`src/rtl/seq_divider16.sv`:
```
// seq_divider16 -- sequential unsigned restoring divider.
//
// Computes iDividend / iDivisor one quotient bit per clock. A start is only
// accepted while the block is not iterating (IDLE or DONE). Results are held
// in dedicated registers that change only on the edge entering DONE, so they
// always show the last completed operation.
//
// Ports:
//   iClk        clock, all state changes on the rising edge
//   iRst        synchronous active-high reset
//   iStart      start request, ignored while oBusy=1
//   iDividend   dividend, captured on an accepted start
//   iDivisor    divisor, captured on an accepted start
//   oBusy       high while iterating (exactly WIDTH cycles per division)
//   oDone       one-cycle pulse, results valid from this cycle
//   oQuotient   last completed quotient (all ones after divide by zero)
//   oRemainder  last completed remainder (dividend after divide by zero)
//   oDivByZero  last completed operation had a zero divisor
module seq_divider16 #(
  parameter int WIDTH = 16
) (
  input  logic             iClk,
  input  logic             iRst,
  input  logic             iStart,
  input  logic [WIDTH-1:0] iDividend,
  input  logic [WIDTH-1:0] iDivisor,
  output logic             oBusy,
  output logic             oDone,
  output logic [WIDTH-1:0] oQuotient,
  output logic [WIDTH-1:0] oRemainder,
  output logic             oDivByZero
);

  localparam int CW = (WIDTH > 2) ? $clog2(WIDTH) : 1;

  typedef enum logic [1:0] {
    IDLE = 2'd0,
    RUN  = 2'd1,
    DONE = 2'd2
  } state_t;

  state_t state, state_next;

  logic [CW-1:0]    iter_count;
  logic [WIDTH:0]   rem_q;
  logic [WIDTH-1:0] quo_q;
  logic [WIDTH-1:0] div_q;

  logic             accept;
  logic             last_iter;
  logic [WIDTH:0]   trial;
  logic [WIDTH+1:0] sum;
  logic             carry;
  logic [WIDTH:0]   rem_next;
  logic [WIDTH-1:0] quo_next;

  // The partial remainder never exceeds the divisor after a restoring step,
  // so its top bit is architectural headroom that nothing downstream reads.
  logic unused_rem_msb;
  assign unused_rem_msb = rem_q[WIDTH];

  always_ff @(posedge iClk) begin
    if (iRst) state <= IDLE;
    else      state <= state_next;
  end

  // DONE behaves like IDLE for starts so back-to-back divisions lose no
  // cycle; a zero divisor skips iteration and lands in DONE immediately.
  always_comb begin
    state_next = state;
    accept     = 1'b0;
    last_iter  = 1'b0;
    case (state)
      IDLE, DONE: begin
        if (iStart) begin
          accept     = 1'b1;
          state_next = (iDivisor == '0) ? DONE : RUN;
        end else if (state == DONE) begin
          state_next = IDLE;
        end
      end
      RUN: begin
        if (iter_count == CW'(WIDTH - 1)) begin
          last_iter  = 1'b1;
          state_next = DONE;
        end
      end
      default: state_next = IDLE;
    endcase
  end

  // Trial subtraction as an add of the complemented divisor with carry-in 1;
  // the extra top bit of the sum is the carry-out, i.e. trial >= divisor.
  always_comb begin
    trial    = {rem_q[WIDTH-1:0], quo_q[WIDTH-1]};
    sum      = {1'b0, trial} + {1'b0, ~{1'b0, div_q}} + {{(WIDTH+1){1'b0}}, 1'b1};
    carry    = sum[WIDTH+1];
    rem_next = carry ? sum[WIDTH:0] : trial;
    quo_next = {quo_q[WIDTH-2:0], carry};
  end

  // Working registers and result registers. Results are written from the
  // next-iteration values on the final edge so they appear with oDone.
  always_ff @(posedge iClk) begin
    if (iRst) begin
      iter_count <= '0;
      rem_q      <= '0;
      quo_q      <= '0;
      div_q      <= '0;
      oQuotient  <= '0;
      oRemainder <= '0;
      oDivByZero <= 1'b0;
    end else if (accept) begin
      iter_count <= '0;
      rem_q      <= '0;
      quo_q      <= iDividend;
      div_q      <= iDivisor;
      if (iDivisor == '0) begin
        oQuotient  <= '1;
        oRemainder <= iDividend;
        oDivByZero <= 1'b1;
      end
    end else if (state == RUN) begin
      iter_count <= iter_count + CW'(1);
      rem_q      <= rem_next;
      quo_q      <= quo_next;
      if (last_iter) begin
        oQuotient  <= quo_next;
        oRemainder <= rem_next[WIDTH-1:0];
        oDivByZero <= 1'b0;
      end
    end
  end

  assign oBusy = (state == RUN);
  assign oDone = (state == DONE);

endmodule
```
`config.mk`:
```
export PLATFORM = asap7
export DESIGN_NAME = seq_divider16
export DESIGN_NICKNAME = d
export VERILOG_FILES = /design/src/rtl/seq_divider16.sv
export SDC_FILE = /design/constraint.sdc
export NUM_CORES = 1
export LEC_CHECK = 0
export BUFFER_PORTS_ARGS = -buffer_cell BUFx2_ASAP7_75t_R
export CAP_MARGIN = 10
export CORE_UTILIZATION = 55
export CORNER = BC
export DETAILED_ROUTE_END_ITERATION = 10
export PLACE_DENSITY = 0.86
export SLEW_MARGIN = 5
export SYNTH_ARGS = -nofsm -noshare
export SYNTH_HDL_FRONTEND = slang
export SYNTH_SLANG_ARGS = --single-unit
```
`constraint.sdc`:
```
# times in ps, capacitances in fF
create_clock -name iClk -period 710 [get_ports iClk]
set_input_delay 71 -clock iClk [delete_from_list [all_inputs] [get_ports iClk]]
set_output_delay 71 -clock iClk [all_outputs]
set_load 1 [all_outputs]
```
-- Word level (Yosys, flattened, before mapping)
Index checks and enable logic that the tools add are counted.
- flip-flop bits (word level): 87
- bits of input ports: 35
- output and inout bits: 35
- logic and storage cells: 50
- $add $sub $neg: 3
- equality and inequality tests: 6
- multiplexer cells: 24
- bitwise logic cells: 1
- reduce and logical (&&, ||, !) cells: 8
- operators by type and width (operator ; count):
    16-bit two-way mux ; 11
    17-bit by 17-bit adder with 18-bit output ; 1
    18-bit by 1-bit adder with 18-bit output (second input constant) ; 1
    16-bit inverter with 17-bit output ; 1
    16-bit logical NOT ; 1
    1-bit two-way mux ; 8
    2-bit two-way mux ; 4
    4-bit by 1-bit adder with 4-bit output (second input constant) ; 1
    4-bit equality test (second input constant) ; 1
    2-bit by 1-bit != test with 1-bit output (second input constant) ; 2
    2-bit one-hot mux with 2 select lines ; 1
    2-bit nonzero test ; 2
    2-bit OR reduction ; 2
    3-bit != test (second input constant) ; 1
    3-bit AND reduction ; 1
    2-bit by 1-bit equality test with 1-bit output (second input constant) ; 1
    2-bit equality test (second input constant) ; 1
    2-bit logical NOT ; 1
    2-bit AND reduction ; 1

-- Logic depth before layout (Yosys ltp)
Gate-level depths: netlist of the first run.
- word-level depth: 7
- mapped depth: 10
- gate-level depth less buffers: 10

-- Worst setup path after synthesis of the first run
No wires, ideal clock.
- path type: in2reg
- start point: in iDivisor[6]
- end point: reg oRemainder[1]
- setup time: 15.0 ps
- arrival: 261.0 ps
- required time: 695.0 ps
- setup slack: 434.0 ps
- cell stages on the path: 9
- path through: OR4x1 -> OR5x1 -> OR4x1 -> BUFx6f -> AND2x4 -> BUFx4f -> AOI21x1 -> AND4x1 -> OR3x1
- longest elaborated chain between the ends: 3
- ends and longest elaborated chain (item ; line ; source):
    start, declared ; 26 ; input logic [WIDTH-1:0] iDivisor,
    16-bit logical NOT ; 118 ; if (iDivisor == '0) begin
    2-bit by 1-bit != test with 1-bit output (no line) ; - ;
    3-bit AND reduction (no line) ; - ;
    end signal, assigned ; 120 ; oRemainder <= iDividend;
    end signal, assigned ; 129 ; oRemainder <= rem_next[WIDTH-1:0];
    end, declared ; 30 ; output logic [WIDTH-1:0] oRemainder,
Every way passes these cells.
A chain may end at the register's enable or synchronous reset.

-- Worst setup path after layout of the first run
- start point: reg state[0]
- end point: out oBusy
- longest elaborated chain between the ends: 1
- ends and longest elaborated chain (item ; line ; source):
    start, declared ; 42 ; state_t state, state_next;
    start signal, assigned ; 64 ; else state <= state_next;
    2-bit by 1-bit equality test with 1-bit output ; 135 ; assign oBusy = (state == RUN);
    end, declared ; 27 ; output logic oBusy,
Every way passes these cells.

==> summary.txt, run 1 <==
Outcome
  – Status: finished, final reports clean

Drt
  – DR vias/cell: between 7 and 8
  – DR pass1 iterations: 6
  – DRT Wirelength: approximately 1700 um
  – Drc violations: 0
  – Routed length per instance: 2.150 um
  – Antenna Nets Post-Route: 0
  – Starting DRC count in detailed routing: 206
  – Vias: 6,110

Finish
  – Antenna Cells: 0
  – Proportion of layout cells with a drive suffix above 1: 34.84%
  – Layout area overhead: 8.971%
  – # nets final: 717
  – Area taken by multi-input logic gates: 47.72 um^2
  – Fillers: around 700
  – FF+latch area: 25.37 um^2

Timing
  – Tightest Pin Transition: 193.9 ps
  – Max Slew Vio Count: 0
  – Max Fclk: 2390 MHz
  – Hold Vio Cnt, Final: 0
  – Max-slew headroom: between 30% and 40%
  – Final min period: around 420 ps
  – Worst-case clock skew: roughly 4.5 ps
  – # setup viols final: 0
  – Final worst-path cycle share: around 60%
  – Fin Setup TNS: 0 ps
  – RSZ-0062 raised after global routing: false

CTS
  – Clock root cell: BUFx4
  – Num CTS Buffers: 9
  – Reg clk slew, reported paths: 23 ps
  – Hold buffers post-CTS: 0
  – CTS sink cnt: 87
  – Post-CTS Resized: 0
  – Worst skew pair latency: roughly 50 ps
  – CTS H-tree lvls: 3
  – CTS tree: done
  – Post-CTS Setup Bufs: 0
  – CTS Buffer Depth: 2

Synthesis
  – Syn_area_per_cell: 0.1251 um^2
  – Syn Inst Count: 642
  – Ys Warns: 1
  – Most common flop cell mapped by yosys: DFFHQNx1
  – Seq/Total Area, Yosys: a little under a third
  – Synth async-reset ratio: 0%
  – Syn nets: around 680
  – Count of different cell masters after synthesis: 41
  – Cell area after synthesis: 80.29 um^2
  – Top post-synthesis cells by area: DFFHQNx1, INVx1, OR3x1
  – Post-synth top area share: 31.60%
  – Seq cells post-synth: 87
  – Leading area contributor after synthesis: DFFHQNx1

Pwr
  – Pwr dens: 6027 mW/mm^2
  – Max VDD drop: 1.741 mV
  – Switch share: between 30% and 40%
  – Combinational Power Share: 31.2%
  – Sw power: between 0.00015 and 0.0002 W
  – P_int: 0.0003530 W
  – Overall power: 0.0005274 W
  – Lkg Pwr: between 50 and 60 nW
  – Sequential share of power: 39.1%
  – Clk pwr share: 29.7%

Critical path
  – CP endpoint kind: output pin
  – Critical path's largest stage delay: a little under 80 ps
  – Critical path's slowest cell: NAND2x1
  – Startpoint Class: register
  – Crit path cell chain: INVx1 -> NAND2x1 -> INVx1 -> BUFx2
  – Arrival time at the worst endpoint: 347 ps
  – Crit path max fanout: 24
  – Top cell by count, worst path: INVx1
  – Kind of critical path: register to output pin
  – Req. time, crit path: 639 ps

GRT
  – Global Route Usage Sum: roughly a tenth
  – First-pass GRT wire length: about 2600 um
  – Grt total ovfl: 0
  – Pin count of the biggest net entering global routing: 50
  – Vias in the first global route: about 5,600

Die
  – Core ar.: around 140 um^2
  – Ports: 70
  – Die Y: 14.08 um
  – DIE AREA: ~200 um^2
  – Row Count: 44
  – Initial Util: between 50% and 60%
  – Chip Width: about 14 um

Placement
  – Placer's final routability congestion estimate: roughly 0.57
  – IO buf count: 69
  – Hpwl dp: between 1000 and 1500 um

Run
  – Max-cap viol count: 0

Hold path
  – Hold Crit Class: input port to register
## worst max-delay path, delay by kind of cell (launching register included)
family,cells,cell delay [ps]
AND/OR/NAND/NOR,1,78
flip-flops,1,58
buffers and inverters,3,156
## layer usage
layer  vias to the layer above  GRT usage [%]  wire, um
M7                           -              0         0
M1                        2371              -         -
M2                        3230          21.40       562
M6                           0              0         0
M5                           0          3.823        71
M3                         434          21.66       862
M4                          75          2.307       167
## state kept, by name, indices dropped and copies added, names as in the netlist
signal      flops
div_q          16
quo_q          16
state           2
rem_q          16
oRemainder     16
iter_count      4
oQuotient      16
oDivByZero      1
## cell type report
cell class | instances | share of cell area, %
sequential | 87 | 29.00
tap | 88 | 2.933
inverter | 87 | 4.383
timing repair buffer | 70 | 5.849
clock inverter | 4 | 0.9832
clock buffer | 12 | 2.316
multi-input combinational | 426 | 54.54
## kinds of logic after synthesis
logic type,share of synthesized area (%)
and+or+nand+nor,24.13
xor gates and xnor gates,5.030
adders and majority gates,0.5811
buffers and inverters,8.970
DFF,31.60
AOI/OAI and AO/OA,29.69
## worst paths after layout
kind | startpoint | end | slack (ps) | cells past startpoint
min | iDivisor[3] | div_q[3] | 41 | 2
max reg2reg | state[0] | oRemainder[0] | 376 | 7
max | state[0] | oBusy | 292 | 4
min reg2reg | oQuotient[0] | oQuotient[0] | 41 | 1
## cells in the mapped netlist (2+ instances only)
cell      number
OA211x2       27
XNOR2x2       16
AOI22x1        2
AND2x2        35
NAND2x1       24
NOR2x1        21
INVx2          2
OA22x2         2
BUFx2         35
BUFx6f         3
AO21x1        30
DFFHQNx1      87
AOI211x1       4
OR2x2         16
AND3x1        24
XOR2x2         7
OR5x1          3
OR4x1         11
NAND3x1        4
AO31x2         8
AO22x1         9
NOR3x1         6
AO221x1       20
INVx1         85
AND4x1        22
AO32x1        24
AOI21x1       16
BUFx3          3
OR3x1         39
MAJx2          2
OAI21x1        7
OA31x2         4
OA21x2        31
OAI22x1        5
XNOR2x1        2
## per-stage QoR
stage	utilization [%]	worst slack, ps	instance area [um^2]	hold WS, ps	cells
after floorplan	-	434.0	80.29	37.85	642
after global placement	59.14	345.3	84.61	40.97	758
after detailed placement	59.14	336.2	84.61	40.77	758
after CTS	61.16	296.6	87.49	39.44	774
after global routing	61.16	277.8	87.49	37.44	774
final	61.16	291.7	87.49	40.81	774
## cells in the final DEF, fill, tap and decap left out, types with 20 or more instances in the layout
cell type,n
AO21x1,30
NOR2x1,21
NAND2x1,24
AND2x2,35
OA21x2,31
DFFHQNx1,87
INVx1,85
AND3x1,24
OR3x1,39
BUFx2,69
AND4x1,22
AO32x1,24
AO221x1,20
OA211x2,27
## power groups by stage
stage / Combinational [W] / Clock (W) / Sequential, W
after floorplan: 0.000151 / 0 / 0.000211
after global placement: 0.000160 / 0 / 0.000213
after detailed placement: 0.000162 / 0 / 0.000213
after CTS: 0.000163 / 0.000156 / 0.000206
after global routing: 0.000170 / 0.000162 / 0.000207
final: 0.000165 / 0.000157 / 0.000206
No activity file was read; power rests on OpenSTA's default activity.
==> run 2: changes to the inputs <==
- ABC_AREA: unset -> 1
- CORE_UTILIZATION: 55 -> 54
- PLACE_DENSITY: 0.86 -> 0.88
- clock period: 710 -> 360 ps (I/O delays scaled with it)
==> summary.txt, run 2 <==
Pwr
  – P_int: 0.0007004 W (+98%)
  – Lkg Pwr: 58.68 nW (+4.0%)
  – Clk pwr share: 26.0% (-3.7 points)
  – Sequential share of power: 36.5% (-2.6 points)
  – Sw power: 0.0004046 W (+130%)
  – Switch share: 36.61% (+3.6 points)
  – Max VDD drop: 3.459 mV (+99%)
  – Pwr dens: 11,880 mW/mm^2 (+97%)
  – Combinational Power Share: 37.5% (+6.3 points)

Synthesis
  – Most common flop cell mapped by yosys: DFFHQNx1
  – Top post-synthesis cells by area: DFFHQNx1, NOR2x1, AOI21x1
  – Ys Warns: 1 (unchanged)
  – Synth async-reset ratio: 0% (unchanged)
  – Post-synthesis simple-gate area fraction: 23.36% (-0.77 points)
  – Cell area after synthesis: 84.45 um^2 (+5.2%)
  – Adder-Cell Fraction of Synth Area: 0.2417% (-0.34 points)
  – Leading area contributor after synthesis: DFFHQNx1
  – Synth cell count leaders: INVx1, NOR2x1, DFFHQNx1
  – Count of different cell masters after synthesis: 29 (-29%)
  – XOR/XNOR share of the synthesized area: 6.854% (+1.8 points)
  – Compound-Gate Fraction of Synth Area: 29.99% (+0.30 points)
  – Syn Inst Count: 724 (+13%)
  – Syn_area_per_cell: 0.1166 um^2 (-6.7%)
  – Largest family of logic cells by synthesized area: compound AO/OA/AOI/OAI gates
  – Post-synth top area share: 30.04% (-1.6 points)
  – Seq cells post-synth: 87 (unchanged)
  – Syn nets: 760 (+12%)
  – Seq/Total Area, Yosys: 30.04% (-1.6 points)
  – Most common cell in the netlist: INVx1

Placement
  – Hpwl dp: 1250 um (+4.6%)
  – Placer's final routability congestion estimate: 0.5569 (-2.4%)
  – Placed inst area: 89.64 um^2 (+5.9%)
  – IO buf count: 69 (unchanged)

Critical path
  – Arrival time at the worst endpoint: 335 ps (-12 ps)
  – Req. time, crit path: 405 ps (-234 ps)
  – Crit path from: state[1]
  – Crit Reg-Reg Startpoint: state[1]
  – Crit path max fanout: 40 (+67%)
  – FF-to-FF setup slack: 70 ps (-306 ps)
  – Critical path's largest stage delay: 51 ps (-27 ps)
  – Startpoint Class: register
  – Worst r2r dst: oDivByZero
  – Kind of critical path: register to register
  – Crit path cell chain: INVx1 -> NOR2x2 -> INVx3 -> OR4x1 -> NOR2x2 -> INVx2 -> AND2x4 -> INVx1 -> OA211x2
  – Critical path endpoint: oDivByZero
  – Critical path's slowest cell: DFFHQNx1
  – Worst-case reg-to-reg path depth: 9 (+2)
  – CP endpoint kind: register

Finish
  – Most frequent cells in the layout: INVx1, NOR2x1, DFFHQNx1
  – Post-route cell area: 92.99 um^2 (+6.3%)
  – Proportion of layout cells with a drive suffix above 1: 28.95% (-5.9 points)
  – Layout area overhead: 10.12%
  – Antenna Cells: 0 (unchanged)
  – Fillers: 781 (+11%)
  – # nets final: 822 (+15%)
  – Area taken by multi-input logic gates: 51.04 um^2 (+7.0%)
  – Commonest non-fill, non-tap cell in the layout: INVx1
  – FF+latch area: 25.37 um^2 (unchanged)

Drt
  – DR vias/cell: 6.806 (-14%)
  – Starting DRC count in detailed routing: 127 (-38%)
  – Vias: 6,010 (-1.6%)
  – DR pass1 iterations: 4 (-2)
  – M3 WL post-DR: 799 um (-7.3%)
  – Routed length per instance: 1.838 um (-15%)
  – DRT Wirelength: 1623 um (-2.5%)
  – M4 WL: 151 um (-9.6%)
  – M2 wire length: 624 um (+11%)
  – Drc violations: 0 (unchanged)
  – Antenna Nets Post-Route: 0 (unchanged)

GRT
  – Grt total ovfl: 0 (unchanged)
  – Global Route Usage Sum: 9.636% (-0.52 points)
  – First-pass GRT wire length: 2620 um (+1.2%)
  – Pin count of the biggest net entering global routing: 41 (-18%)
  – Vias in the first global route: 5,653 (+0.78%)

CTS
  – CTS H-tree lvls: 3 (unchanged)
  – Reg clk slew, reported paths: 23 ps (about the same)
  – CTS Buffer Depth: 2 (unchanged)
  – CTS tree: done
  – Worst skew pair latency: 50 ps (about the same)
  – Clock root cell: BUFx4
  – Post-CTS Resized: 0 (unchanged)
  – CTS sink cnt: 87 (unchanged)
  – Num CTS Buffers: 9 (unchanged)

Timing
  – Final worst-path cycle share: between 80% and 90%
  – Final min period: 290.1 ps
  – Worst-case clock skew: 4.145 ps (-0.3092 ps)
  – Hold Vio Cnt, Final: 0 (unchanged)
  – # setup viols final: 0 (unchanged)
  – Tightest Pin Transition: 98.57 ps (-95.28 ps)
  – Max Slew Vio Count: 0 (unchanged)
  – Max Fclk: 3447 MHz
  – Max-slew headroom: 69.20% (+30 points)
  – Fin Setup TNS: 0 ps (unchanged)
  – RSZ-0062 raised after global routing: false

Hold path
  – Hold Crit Class: input port to register
  – Hold Path Stages: 2 (unchanged)

Outcome
  – Status: finished, final reports clean

Die
  – Row Count: 46 (+4.5%)
  – Chip Width: 14.51 um (+3.0%)
  – Initial Util: 54.51% (-1.6 points)
  – Core ar.: 154.9 um^2 (+8.3%)
  – DIE AREA: 210.4 um^2 (+6.1%)
  – Die Y: 14.51 um (+3.0%)
  – Ports: 70 (unchanged)

Run
  – Max-cap viol count: 0 (unchanged)
[run 2: cell types whose count changed after synthesis, moves of 20 or more]
cell,delta
NOR2x1,+77
AOI21x1,+52
OAI21x1,+42
AO21x1,+39
OR3x1,-39
NAND2x1,+26
AO32x1,-24
OA211x2,-24
AND4x1,-22
AO221x1,-20
[run 2: what timing repair did]
| item | in CTS | in global routing |
|---|---|---|
| hold endpoints to repair | 8 | 4 |
| endpoints found under the setup margin | 0 | 0 |
| hold buffers | 8 | 4 |
| setup buffers | 0 | 0 |
[run 2: power by group through the flow]
stage / sequential (W) / clock (W) / combinational (W)
floorplan: 0.000411 / 0 / 0.000381
global placement: 0.000418 / 0 / 0.000406
detailed placement: 0.000418 / 0 / 0.000409
CTS: 0.000404 / 0.000289 / 0.000412
global route: 0.000405 / 0.000300 / 0.000431
finish: 0.000404 / 0.000287 / 0.000414
[run 2: cell families after synthesis]
family                   after synthesis
XOR/XNOR                              36
adder cells (fa/ha/maj)                1
AO/OA/AOI/OAI                        239
flip-flops                            87
AND/OR/NAND/NOR                      215
buffers and inverters                146
[run 2: routing by layer]
| layer | vias up | track usage (%) | part of all wire, % |
|---|---|---|---|
| M1 | 2434 | - | - |
| M2 | 3176 | 22.61 | 38 |
| M3 | 344 | 19.21 | 49 |
| M4 | 56 | 2.283 | 9.3 |
| M5 | 0 | 2.655 | 3.0 |
| M6 | 0 | 0 | 0 |
| M7 | - | 0 | 0 |
[run 2: area by class of cell]
cell class	instances	area share (%)
repair buffers	89	7.103
clock inverters	3	0.5801
well taps	92	2.885
flip-flops and latches	87	27.28
inverters	108	5.174
clock buffers	13	2.085
multi-input cells	491	54.89
[run 2: worst max-delay path, delay by kind of cell (launching register included)]
kind	cells	cell delay [ps]
AOI/OAI and AO/OA	1	30
DFF	1	51
and+or+nand+nor	4	104
buffers and inverters	4	96
[run 2: worst min-delay path by stage]
stage | start | to | slack (ps)
2_1_floorplan | oQuotient[11] | oQuotient[11] | 35
3_3_place_gp | oQuotient[13] | oQuotient[13] | 36
3_5_place_dp | oQuotient[14] | oQuotient[14] | 36
4_1_cts | iDivisor[6] | div_q[6] | 0.2
5_1_grt | iDivisor[2] | div_q[2] | 0.6
6_report | iDivisor[2] | div_q[2] | 3
[run 2: through the flow]
| stage | util, % | std cells | hold WS [ps] | setup slack [ps] | power [W] |
|---|---|---|---|---|---|
| after detailed placement | 57.86 | 855 | 36.47 | 60.88 | 0.0008267 |
| after CTS | 59.83 | 879 | 0.2007 | 63.89 | 0.001105 |
| after global placement | 57.86 | 855 | 36.11 | 65.11 | 0.0008244 |
| after global routing | 60.02 | 883 | 0.5908 | 57.05 | 0.001136 |
| final | 60.02 | 883 | 2.584 | 69.87 | 0.001105 |
| after floorplan | - | 724 | 35.13 | 128.5 | 0.0007918 |
==> run 3: changes to the inputs <==
- CORE_UTILIZATION: 54 -> 55
- PLACE_DENSITY: 0.88 -> 0.86
- clock period: 360 -> 280 ps (I/O delays scaled with it)
==> summary.txt, run 3 (synthesis gave the netlist of run 2 again) <==
GRT
  – Grt total ovfl: 0 (unchanged)
  – Pin count of the biggest net entering global routing: 36 (-12%)
  – Vias in the first global route: 5,929 (+4.9%)
  – Global Route Usage Sum: 10.37% (+0.74 points)
  – First-pass GRT wire length: 2812 um (+7.3%)

CTS
  – Num CTS Buffers: 9 (unchanged)
  – Worst skew pair latency: 50 ps (about the same)
  – CTS H-tree lvls: 3 (unchanged)
  – Reg clk slew, reported paths: 23 ps (about the same)
  – CTS tree: done
  – Clock root cell: BUFx4
  – CTS Buffer Depth: 2 (unchanged)
  – CTS sink cnt: 87 (unchanged)

Timing
  – RSZ-0062 raised after global routing: false
  – Worst-case clock skew: 3.937 ps (-0.2078 ps)
  – Tightest Pin Transition: 110.6 ps (+12.00 ps)
  – Final worst-path cycle share: 95.04% (+14 points)
  – Final min period: 266.1 ps (-24.02 ps)
  – # setup viols final: 0 (unchanged)
  – Max-slew headroom: 65.45% (-3.7 points)
  – Max Fclk: 3758 MHz (+9.0%)
  – Setup ws final: 13.88 ps (-55.98 ps)
  – Hold WS: 2.600 ps (+0.01596 ps)
  – Fin Setup TNS: 0 ps (unchanged)
  – Max Slew Vio Count: 0 (unchanged)
  – Hold Vio Cnt, Final: 0 (unchanged)

Drt
  – DR pass1 iterations: 4 (unchanged)
  – DR vias/cell: 6.860 (+0.78%)
  – Routed length per instance: 1.943 um (+5.7%)
  – Starting DRC count in detailed routing: 102 (-20%)
  – Antenna Nets Post-Route: 0 (unchanged)
  – DRT Wirelength: 1729 um (+6.5%)
  – Vias: 6,105 (+1.6%)
  – Drc violations: 0 (unchanged)

Die
  – Initial Util: 56.45% (+1.9 points)
  – Core ar.: 149.6 um^2 (-3.4%)
  – Ports: 70 (unchanged)
  – DIE AREA: 207.1 um^2 (-1.6%)
  – Die Y: 14.39 um (-0.79%)
  – Row Count: 45 (-2.2%)
  – Chip Width: 14.39 um (-0.79%)

Finish
  – Final core utilization: 62.68% (+2.7 points)
  – Most frequent cells in the layout: INVx1, NOR2x1, DFFHQNx1
  – Proportion of layout cells with a drive suffix above 1: 29.88% (+0.92 points)
  – Layout area overhead: 11.03%
  – Commonest non-fill, non-tap cell in the layout: INVx1
  – Antenna Cells: 0 (unchanged)
  – # nets final: 831 (+1.1%)

Placement
  – IO buf count: 69 (unchanged)
  – Hpwl dp: 1331 um (+6.5%)
  – Pre-CTS WS: 4.327 ps (-56.55 ps)
  – Placer's final routability congestion estimate: 0.5473 (-1.7%)

Pwr
  – Clk pwr share: 26.6% (+0.6 points)
  – Max VDD drop: 4.359 mV (+26%)
  – Overall power: 0.001450 W (+31%)
  – Combinational Power Share: 37.7% (+0.2 points)
  – Sw power: 0.0005278 W (+30%)
  – P_int: 0.0009219 W (+32%)
  – Pwr dens: 15,460 mW/mm^2 (+30%)
  – Lkg Pwr: 59.82 nW (+1.9%)
  – Sequential share of power: 35.8% (-0.7 points)
  – Switch share: 36.41% (-0.20 points)

Critical path
  – CP endpoint kind: register
  – Crit path cell chain: INVx1 -> NAND2x1 -> INVx1 -> OAI21x1 -> OAI21x1 -> INVx1 -> OAI21x1 -> AOI21x1 -> BUFx6f -> AND2x2 -> NOR2x1 -> AOI21x1
  – Critical path's slowest cell: DFFHQNx1
  – Kind of critical path: register to register
  – Arrival time at the worst endpoint: 303 ps (-32 ps)
  – Critical path's largest stage delay: 50 ps (about the same)
  – Req. time, crit path: 317 ps (-88 ps)
  – WP buf/inv: 4 (unchanged)
  – Startpoint Class: register
  – Crit path max fanout: 15 (-63%)
  – Top delay family on crit path: compound AO/OA/AOI/OAI gates

Hold path
  – Hold Crit Class: input port to register

Run
  – Max-cap viol count: 0 (unchanged)

Outcome
  – Status: finished, final reports clean
[run 3: cell types whose count changed in the layout (fill, tap and decap cells not counted), sizes merged]
cell     delta
INV         +1
CKINVDC     -1
BUF         +9
[run 3: final timing paths]
check,cells past startpoint,endpoint,start,slack [ps]
worst max-delay path,12,rem_q[0],rem_q[6],14
worst min-delay path,2,div_q[15],iDivisor[15],3
worst max register to register,12,rem_q[0],rem_q[6],14
worst min register to register,1,oQuotient[11],oQuotient[11],36
[run 3: routing by layer]
metal / vias up / track usage (%) / wire, um
M1: 2451 / - / -
M2: 3258 / 21.73 / 603
M3: 336 / 22.77 / 918
M4: 60 / 2.293 / 153
M5: 0 / 3.218 / 54
M6: 0 / 0 / 0
M7: - / 0 / 0
[run 3: what timing repair did]
item                                   CTS  global route
endpoints found under the hold margin   15             0
hold buffers                            15             0
resized for setup                        0             1
setup endpoints to repair                0             9
setup buffers                            0             0
[run 3: final cells by class]
cell class | instances | area [um^2]
clock inverter | 3 | 0.3208
sequential | 87 | 25.37
inverter | 108 | 4.826
multi-input combinational | 491 | 51.04
clock buffer | 13 | 2.056
tap | 90 | 2.624
timing repair buffer | 98 | 7.523
fill | 728 | 55.83
[run 3: worst register-to-register path: cells and delay by family (launching register included)]
family	cells	stage delay [ps]
DFF	1	50
buffers and inverters	4	70
AOI/OAI and AO/OA	5	83
and+or+nand+nor	3	50
[run 3: through the flow]
stage          cells  area (um^2)
2_1_floorplan    724        84.45
3_3_place_gp     859        90.28
3_5_place_dp     859        90.28
4_1_cts          890        93.75
5_1_grt          890        93.76
6_report         890        93.76
[run 3: power groups by stage]
| stage | Combinational [W] | Clock, W | Sequential (W) |
|---|---|---|---|
| 2_1_floorplan | 0.000490 | 0 | 0.000528 |
| 3_3_place_gp | 0.000530 | 0 | 0.000536 |
| 3_5_place_dp | 0.000535 | 0 | 0.000537 |
| 4_1_cts | 0.000543 | 0.000387 | 0.000518 |
| 5_1_grt | 0.000566 | 0.000401 | 0.000520 |
| 6_report | 0.000546 | 0.000385 | 0.000519 |
